<file path="src/rtl/vend_arbiter.sv">
// ---------------------------------------------------------------------------
// vend_arbiter
//   Two-panel arbiter in front of one shared vending core. A requesting panel
//   is granted the core (round-robin pointer when both ask together). While it
//   holds the grant, its item code, coin code and request are forwarded to the
//   core one cycle late. The grant ends on dispense done, invalid item, or the
//   panel dropping its request. Each transaction ends with a single RELEASE
//   cycle.
//
// Optional feature (macro VEND_ARB_TIMEOUT_EN):
//   A counter tracks SERVE cycles that see no valid coin. When it reaches
//   TIMEOUT, the transaction is aborted and abort pulses for one cycle.
//   When the macro is undefined, there is no counter and abort stays 0.
//
// Parameters:
//   TIMEOUT    SERVE cycles without a valid coin before abort (macro only)
// Ports:
//   clk        single clock, rising edge
//   rst        synchronous active-high reset
//   req0/1     panel requests
//   item0/1    8-bit item codes
//   coin0/1    5-bit one-hot coin codes (1,2,5,10,20)
//   v_done     core: dispense complete
//   v_no_item  core: invalid item
//   v_item     item code to core
//   v_coin     coin code to core; 00000 when invalid
//   v_disp     dispense request to core
//   gnt0/1     one-hot grant
//   busy       a transaction is in progress
//   abort      one-cycle timeout pulse
// ---------------------------------------------------------------------------
module vend_arbiter #(
    parameter int TIMEOUT = 16
) (
    input  logic       clk,
    input  logic       rst,
    input  logic       req0,
    input  logic       req1,
    input  logic [7:0] item0,
    input  logic [7:0] item1,
    input  logic [4:0] coin0,
    input  logic [4:0] coin1,
    input  logic       v_done,
    input  logic       v_no_item,
    output logic [7:0] v_item,
    output logic [4:0] v_coin,
    output logic       v_disp,
    output logic       gnt0,
    output logic       gnt1,
    output logic       busy,
    output logic       abort
);

    typedef enum logic [1:0] {
        S_IDLE    = 2'd0,
        S_SERVE   = 2'd1,
        S_RELEASE = 2'd2
    } state_t;

    state_t     r_state;
    logic       r_ptr;      // 0: requester 0 wins a tie
    logic       r_sel;      // index of the granted requester
    logic       r_gnt0;
    logic       r_gnt1;
    logic       r_busy;
    logic       r_abort;
    logic       r_disp;
    logic [7:0] r_item;
    logic [4:0] r_coin;

    logic       w_pick1;
    logic [7:0] w_item_new;
    logic [4:0] w_coin_new;
    logic       w_req_g;
    logic [7:0] w_item_g;
    logic [4:0] w_coin_g;
    logic       w_exit;
    logic       w_tmo;

    // A coin code is valid only when exactly one bit is set.
    function automatic logic f_coin_ok(input logic [4:0] c);
        return (c != 5'd0) && ((c & (c - 5'd1)) == 5'd0);
    endfunction

    // Invalid coin codes are dropped rather than forwarded.
    function automatic logic [4:0] f_coin_filt(input logic [4:0] c);
        return f_coin_ok(c) ? c : 5'd0;
    endfunction

    // Requester 1 wins when it is alone or when the pointer favours it.
    assign w_pick1    = req1 & (~req0 | r_ptr);
    assign w_item_new = w_pick1 ? item1 : item0;
    assign w_coin_new = w_pick1 ? coin1 : coin0;

    // Only the granted panel is looked at while busy.
    assign w_req_g  = r_sel ? req1  : req0;
    assign w_item_g = r_sel ? item1 : item0;
    assign w_coin_g = r_sel ? coin1 : coin0;

    // Normal exit conditions take precedence over a timeout abort.
    assign w_exit = v_done | v_no_item | ~w_req_g;

`ifdef VEND_ARB_TIMEOUT_EN
    localparam int CW = $clog2(TIMEOUT + 1);
    logic [CW-1:0] r_cnt;

    assign w_tmo = ~f_coin_ok(w_coin_g) && ((32'(r_cnt) + 32'd1) == 32'(TIMEOUT));

    always_ff @(posedge clk) begin
        if (rst || (r_state != S_SERVE) || f_coin_ok(w_coin_g)) begin
            r_cnt <= '0;
        end else begin
            r_cnt <= r_cnt + 1'b1;
        end
    end
`else
    assign w_tmo = 1'b0;
`endif

    always_ff @(posedge clk) begin
        if (rst) begin
            r_state <= S_IDLE;
            r_ptr   <= 1'b0;
            r_sel   <= 1'b0;
            r_gnt0  <= 1'b0;
            r_gnt1  <= 1'b0;
            r_busy  <= 1'b0;
            r_abort <= 1'b0;
            r_disp  <= 1'b0;
            r_item  <= 8'h00;
            r_coin  <= 5'd0;
        end else begin
            r_abort <= 1'b0;
            case (r_state)
                S_IDLE: begin
                    r_disp <= 1'b0;
                    r_coin <= 5'd0;
                    if (req0 | req1) begin
                        r_state <= S_SERVE;
                        r_sel   <= w_pick1;
                        r_gnt0  <= ~w_pick1;
                        r_gnt1  <= w_pick1;
                        r_busy  <= 1'b1;
                        r_item  <= w_item_new;
                        r_coin  <= f_coin_filt(w_coin_new);
                        r_disp  <= 1'b1;
                    end
                end
                S_SERVE: begin
                    if (w_exit | w_tmo) begin
                        r_state <= S_RELEASE;
                        r_disp  <= 1'b0;
                        r_coin  <= 5'd0;
                        r_abort <= w_tmo & ~w_exit;
                    end else begin
                        r_item <= w_item_g;
                        r_coin <= f_coin_filt(w_coin_g);
                        r_disp <= 1'b1;
                    end
                end
                S_RELEASE: begin
                    // Grant was held for this one cycle; hand priority over.
                    r_state <= S_IDLE;
                    r_gnt0  <= 1'b0;
                    r_gnt1  <= 1'b0;
                    r_busy  <= 1'b0;
                    r_ptr   <= ~r_sel;
                end
                default: begin
                    r_state <= S_IDLE;
                    r_gnt0  <= 1'b0;
                    r_gnt1  <= 1'b0;
                    r_busy  <= 1'b0;
                    r_disp  <= 1'b0;
                    r_coin  <= 5'd0;
                end
            endcase
        end
    end

    assign v_item = r_item;
    assign v_coin = r_coin;
    assign v_disp = r_disp;
    assign gnt0   = r_gnt0;
    assign gnt1   = r_gnt1;
    assign busy   = r_busy;
    assign abort  = r_abort;

endmodule
</file>
<file path="config.mk">
export PLATFORM = asap7
export DESIGN_NAME = vend_arbiter
export DESIGN_NICKNAME = d
export VERILOG_FILES = /design/src/rtl/vend_arbiter.sv
export SDC_FILE = /design/constraint.sdc
export NUM_CORES = 1
export LEC_CHECK = 0
export ABC_AREA = 0
export BUFFER_PORTS_ARGS = -buffer_cell BUFx2_ASAP7_75t_R
export CORE_MARGIN = 0.75
export CORE_UTILIZATION = 30
export CORNER = BC
export DETAILED_ROUTE_END_ITERATION = 10
export GPL_TIMING_DRIVEN = 1
export SYNTH_ARGS = -nofsm -noshare
export SYNTH_HDL_FRONTEND = slang
export SYNTH_SLANG_ARGS = --single-unit
</file>
<file path="constraint.sdc">
# times in ps, capacitances in fF
create_clock -name clk -period 335 [get_ports clk]
set_input_delay 0 -clock clk [delete_from_list [all_inputs] [get_ports clk]]
set_output_delay 0 -clock clk [all_outputs]
set_load 0.5 [all_outputs]
</file>
Yosys cells after proc, flatten, opt, wreduce, memory -nomap -nowiden
Index checks and enable logic that the tools add are counted.
{"block": "word_totals", "reg_bits": 21, "latch_bits": 0, "ramBits": 0, "rom_bits": 0, "inputBits": 32, "out_inout_bits": 18, "memories": 0}
{"block": "op_classes", "n_addsub": 2, "n_mul": 0, "n_div": 0, "order_cmp": 0, "eq_ne": 5, "n_shift": 0, "n_mux": 25, "bitwise": 12, "n_reduce_logical": 12}
{"cell": "$mux W8", "n": 4}
{"cell": "$mux W5", "n": 6}
{"cell": "$pmux W8 S2", "n": 1}
{"cell": "$pmux W5 S3", "n": 1}
{"cell": "$and A5 B5 Y5", "n": 2}
{"cell": "$logic_not A5 Y1", "n": 2}
{"cell": "$reduce_bool A5 Y1", "n": 2}
{"cell": "$sub A5 B1 Y5 const B", "n": 2}
{"cell": "$mux W1", "n": 6}
{"cell": "$ne A2 B2 Y1 const B", "n": 3}
{"cell": "$pmux W1 S2", "n": 3}
{"cell": "$reduce_and A2 Y1", "n": 3}
{"cell": "$not A1 Y1", "n": 5}
{"cell": "$mux W2", "n": 2}
{"cell": "$or A1 B1 Y1", "n": 4}
{"cell": "$pmux W2 S2", "n": 1}
{"cell": "$pmux W1 S3", "n": 1}
{"cell": "$reduce_and A3 Y1", "n": 1}
{"cell": "$eq A2 B1 Y1 const B", "n": 1}
{"cell": "$eq A2 B2 Y1 const B", "n": 1}
{"cell": "$logic_and A1 B1 Y1", "n": 2}
{"cell": "$logic_not A2 Y1", "n": 1}
{"cell": "$reduce_bool A2 Y1", "n": 1}
{"cell": "$and A1 B1 Y1", "n": 1}

Logic depth before layout (Yosys ltp)
{"block": "depth", "depth_word": 11, "ltp_mapped": 8, "ltp_nobuf": 6}

Least setup slack after synthesis
OpenSTA, ideal clock, no wires.
{"block": "synth_path", "path_type": "reg-to-reg", "startpoint": "register r_sel", "endpoint": "register r_coin[2], in the netlist v_coin[2]", "arrival_ps": 175.7, "path_slack_ps": 144.1, "stages_incl_launch_ff": 8, "synth_period_minus_slack_ps": 190.9, "cell_sequence": "DFFHQNx1 BUFx6f OR5x1 OA21x2 XOR2x1 AO211x2 OAI22x1 OA211x2"}
{"block": "synth_between", "elab_chain_len": 8, "elab_cells_between_ends": 12}
{"element": "start, declared", "line_no": "62", "text": "logic r_sel;"}
{"element": "start signal, assigned", "line_no": "140", "text": "r_sel <= w_pick1;"}
{"element": "$mux W5", "line_no": "98", "text": "assign w_coin_g = r_sel ? coin1 : coin0;"}
{"element": "$sub A5 B1 Y5", "line_no": "82", "text": "return (c != 5'd0) && ((c & (c - 5'd1)) == 5'd0);"}
{"element": "$and A5 B5 Y5", "line_no": "82"}
{"element": "$logic_not A5 Y1", "line_no": "82"}
{"element": "$logic_and A1 B1 Y1", "line_no": "82"}
{"element": "$mux W5", "line_no": "87", "text": "return f_coin_ok(c) ? c : 5'd0;"}
{"element": "$mux W5 *", "line_no": "150", "text": "if (w_exit | w_tmo) begin"}
{"element": "$pmux W5 S3 *", "line_no": "134", "text": "case (r_state)"}
{"element": "end signal, assigned", "line_no": "145", "text": "r_coin <= f_coin_filt(w_coin_new);"}
{"element": "end signal, assigned", "line_no": "157", "text": "r_coin <= f_coin_filt(w_coin_g);"}
{"element": "end, declared", "line_no": "69", "text": "logic [4:0] r_coin;"}
Every way passes the cells marked *; elsewhere a longest branch is shown, timed or not.
A chain may end at the register's enable or synchronous reset.

Worst setup path after layout
{"block": "layout_path", "startpoint": "register r_sel", "endpoint": "register r_coin[4], in the netlist v_coin[4]"}
The elaborated chain is that of the path after synthesis.

==> out/qor.csv <==
metric,value,unit
outcome,completed,
port_buffers,48,
clock_sink_total,21,
cts_tree,built,
global_route_wire_length_before_repair,816,um
fmax,4503,MHz
maxCapViolations,0,
ios,50,
area_growth_syn_to_layout,20.69,%
place_worst_setup_slack,120.0,ps
grt_setup_unrepaired,no,
clk-insertion-delay-late,35,ps
worst_setup_path_type,reg2reg,
postSynth.topFlopCell,DFFHQNx1_ASAP7_75t_R,
number_of_cells_traversed_by_the_worst_register_to_register_path,6,
p_per_area,9398,mW/mm2
reg2reg_setup_slack,113,ps
hold_class,in2reg,
timing.rr.end,v_coin[4],
dieWidth,10.16,um
cts_inserted_buffers,3,
finalWeightedCongestion,0.5220,
synth.top_cells.by_count,"AO21x1_ASAP7_75t_R (22), NAND2x1_ASAP7_75t_R (22), DFFHQNx1_ASAP7_75t_R (21), AND3x1_ASAP7_75t_R (20), INVx1_ASAP7_75t_R (18)",
antennaDiodeCount,0,
worstPathArrival,245,ps
post-route-cell-area,27.13,um2
postSynthCellCount,194,
routed_wire_length_per_instance,1.640,um
worst-slew-pin-transition,76.31,ps
ys_async_sr_fraction,0,%
core_area,72.32,um2
design.die.area,103.1,um2
number_of_register_bits_inferred_by_synthesis,21,
die_h,10.16,um
num_vias,1829,
cp_data_required_time,358,ps
mappedNetlistNets,226,
post_route_cells_drive_above_1_share,43.15,%
global_route.overflow_total,0,
total_leakage_power,0.01626,uW
dp_hpwl,375.2,um
yosysTopAreaCellShare,27.24,%
path_max_fanout,13,
critical_path_endpoint_category,flop,
post_cts_resized,0,
worst_slack,112.9,ps
initial_detailed_routing_violation_count,39,
hold_viol,0,
ant_nets,0,
fill_cells,398,
syn_avg_cell_area,0.1159,um2
detail_route.first_pass.iterations,2,
clock_skew,3.575,ps
post_synth_num_cell_types,36,
final_worst_path_period_need,222.1,ps
slew_viol_final,0,
vdd_drop_max,1.917,mV
synth_area_leaders,"DFFHQNx1_ASAP7_75t_R (27%), AO21x1_ASAP7_75t_R (8.6%), NAND2x1_ASAP7_75t_R (8.6%)",
worstReg2RegStart,r_sel,
start_kind,flop,
grt_usage,6.121,%
timing.final.crit_share,66.29,%
wl,497,um
synthDominantAreaCellType,DFFHQNx1_ASAP7_75t_R,
cp-startpoint,r_sel,
drc_errors,0,
worst_setup_hold_path_clk_slew,29,ps
root_buffer,BUFx2_ASAP7_75t_R,
fin_tns_setup,0,ps
yosys_warnings,1,
syn_area,22.48,um2
placedInstanceArea,26.04,um2
report.final.setup_viol,0,
ys_seq_area_share,27.24,%
timing.max_slew.rel_slack,76.15,%
grt_pass1_vias,1793,
initial_utilization,31.09,%
rows,31,
critical_path.endpoint,v_coin[4],
grt_start_max_net_pins,19,
vias_cell,6.036,
final_net_count,274,
ctsLongestPathBuffers,2,
cts_max_level,1,
## registers in the layout (all words and copies together), names as in the netlist
| name | count |
|---|---|
| v_item | 8 |
| v_coin | 5 |
| r_state | 2 |
| busy | 1 |
| gnt0 | 1 |
| gnt1 | 1 |
| r_ptr | 1 |
| r_sel | 1 |
| v_disp | 1 |
## per-layer routing
layer	vias up	track usage, %	part of all wire [%]	wire length, um
M5	0	1.430	2.8	14
M7	-	0	0	0
M3	96	11.62	44	221
M2	952	14.79	43	214
M6	0	0	0	0
M4	20	1.936	9.3	46
M1	761	-	-	-
## logic make-up after synthesis
kind of cell             after synthesis  share of synthesized area (%)
XOR/XNOR                               1                         0.7782
AO/OA/AOI/OAI                         58                          28.21
flip-flops                            21                          27.24
AND/OR/NAND/NOR                       73                          29.83
buffers and inverters                 38                          12.58
adder cells (fa/ha/maj)                2                          1.167
other                                  1                         0.1946
## what timing repair did
item	in CTS	in global routing
endpoints found under the setup margin	0	0
endpoints found under the hold margin	14	0
hold buffers	11	0
setup buffers	0	0
## critical path, cell delays in order (launching register included)
cell and delay [ps]:
DFFHQNx1_ASAP7_75t_R 72, INVx2_ASAP7_75t_R 27, AO21x1_ASAP7_75t_R 26, AO221x1_ASAP7_75t_R 26, AO21x1_ASAP7_75t_R 17, OA33x2_ASAP7_75t_R 29
AOI211x1_ASAP7_75t_R 10
## area by class of cell
cell class	instances	area, um2	share of cell area [%]
Clock buffer	4	0.2916	1.075
Inverter	22	1.079	3.976
Multi-Input combinational cell	134	13.49	49.70
Sequential cell	21	6.124	22.57
Tap cell	62	1.808	6.663
Tie cell	1	0.04374	0.1612
Timing Repair Buffer	59	4.301	15.85
## report_power, final
| part | switching (uW) | total, uW | internal [uW] |
|---|---|---|---|
| Clock | 30.0 | 46.0 | 16.0 |
| Combinational | 44.1 | 92.7 | 48.6 |
| Sequential | 9.11 | 116 | 107 |
## how the worst min path moves through the flow
stage          startpoint   endpoint  slack [ps]  cells past startpoint
2_1_floorplan         rst     v_disp          15                      2
5_1_grt          coin0[0]  v_coin[0]           1                      4
6_report         coin0[0]  v_coin[0]           2                      4
4_1_cts          coin0[0]  v_coin[0]         0.6                      4
3_5_place_dp          rst     v_disp          18                      2
3_3_place_gp          rst     v_disp          17                      2
## per-stage QoR
stage	utilization (%)	power, uW	cells	hold WS [ps]
2_1_floorplan	-	193.6	194	15.19
3_3_place_gp	36.01	210.0	288	17.50
3_5_place_dp	36.01	210.1	288	17.73
4_1_cts	37.52	255.9	303	0.5751
5_1_grt	37.52	264.0	303	1.344
6_report	37.52	255.0	303	1.850
## cells in the final DEF, fill, tap and decap left out, types with 2 or more instances in the layout
| cell type | instances |
|---|---|
| OA211x2_ASAP7_75t_R | 11 |
| INVx1_ASAP7_75t_R | 18 |
| DFFHQNx1_ASAP7_75t_R | 21 |
| INVx3_ASAP7_75t_R | 2 |
| OR4x1_ASAP7_75t_R | 4 |
| OR2x2_ASAP7_75t_R | 3 |
| BUFx2_ASAP7_75t_R | 63 |
| AO21x2_ASAP7_75t_R | 5 |
| AOI21x1_ASAP7_75t_R | 6 |
| AND3x1_ASAP7_75t_R | 20 |
| OR5x1_ASAP7_75t_R | 2 |
| NOR2x1_ASAP7_75t_R | 3 |
| AO21x1_ASAP7_75t_R | 22 |
| MAJx2_ASAP7_75t_R | 2 |
| OAI22x1_ASAP7_75t_R | 4 |
| OA21x2_ASAP7_75t_R | 4 |
| NAND2x1_ASAP7_75t_R | 22 |
| AND2x2_ASAP7_75t_R | 8 |
| OR3x1_ASAP7_75t_R | 7 |
Power figures use the tool's default switching activity.
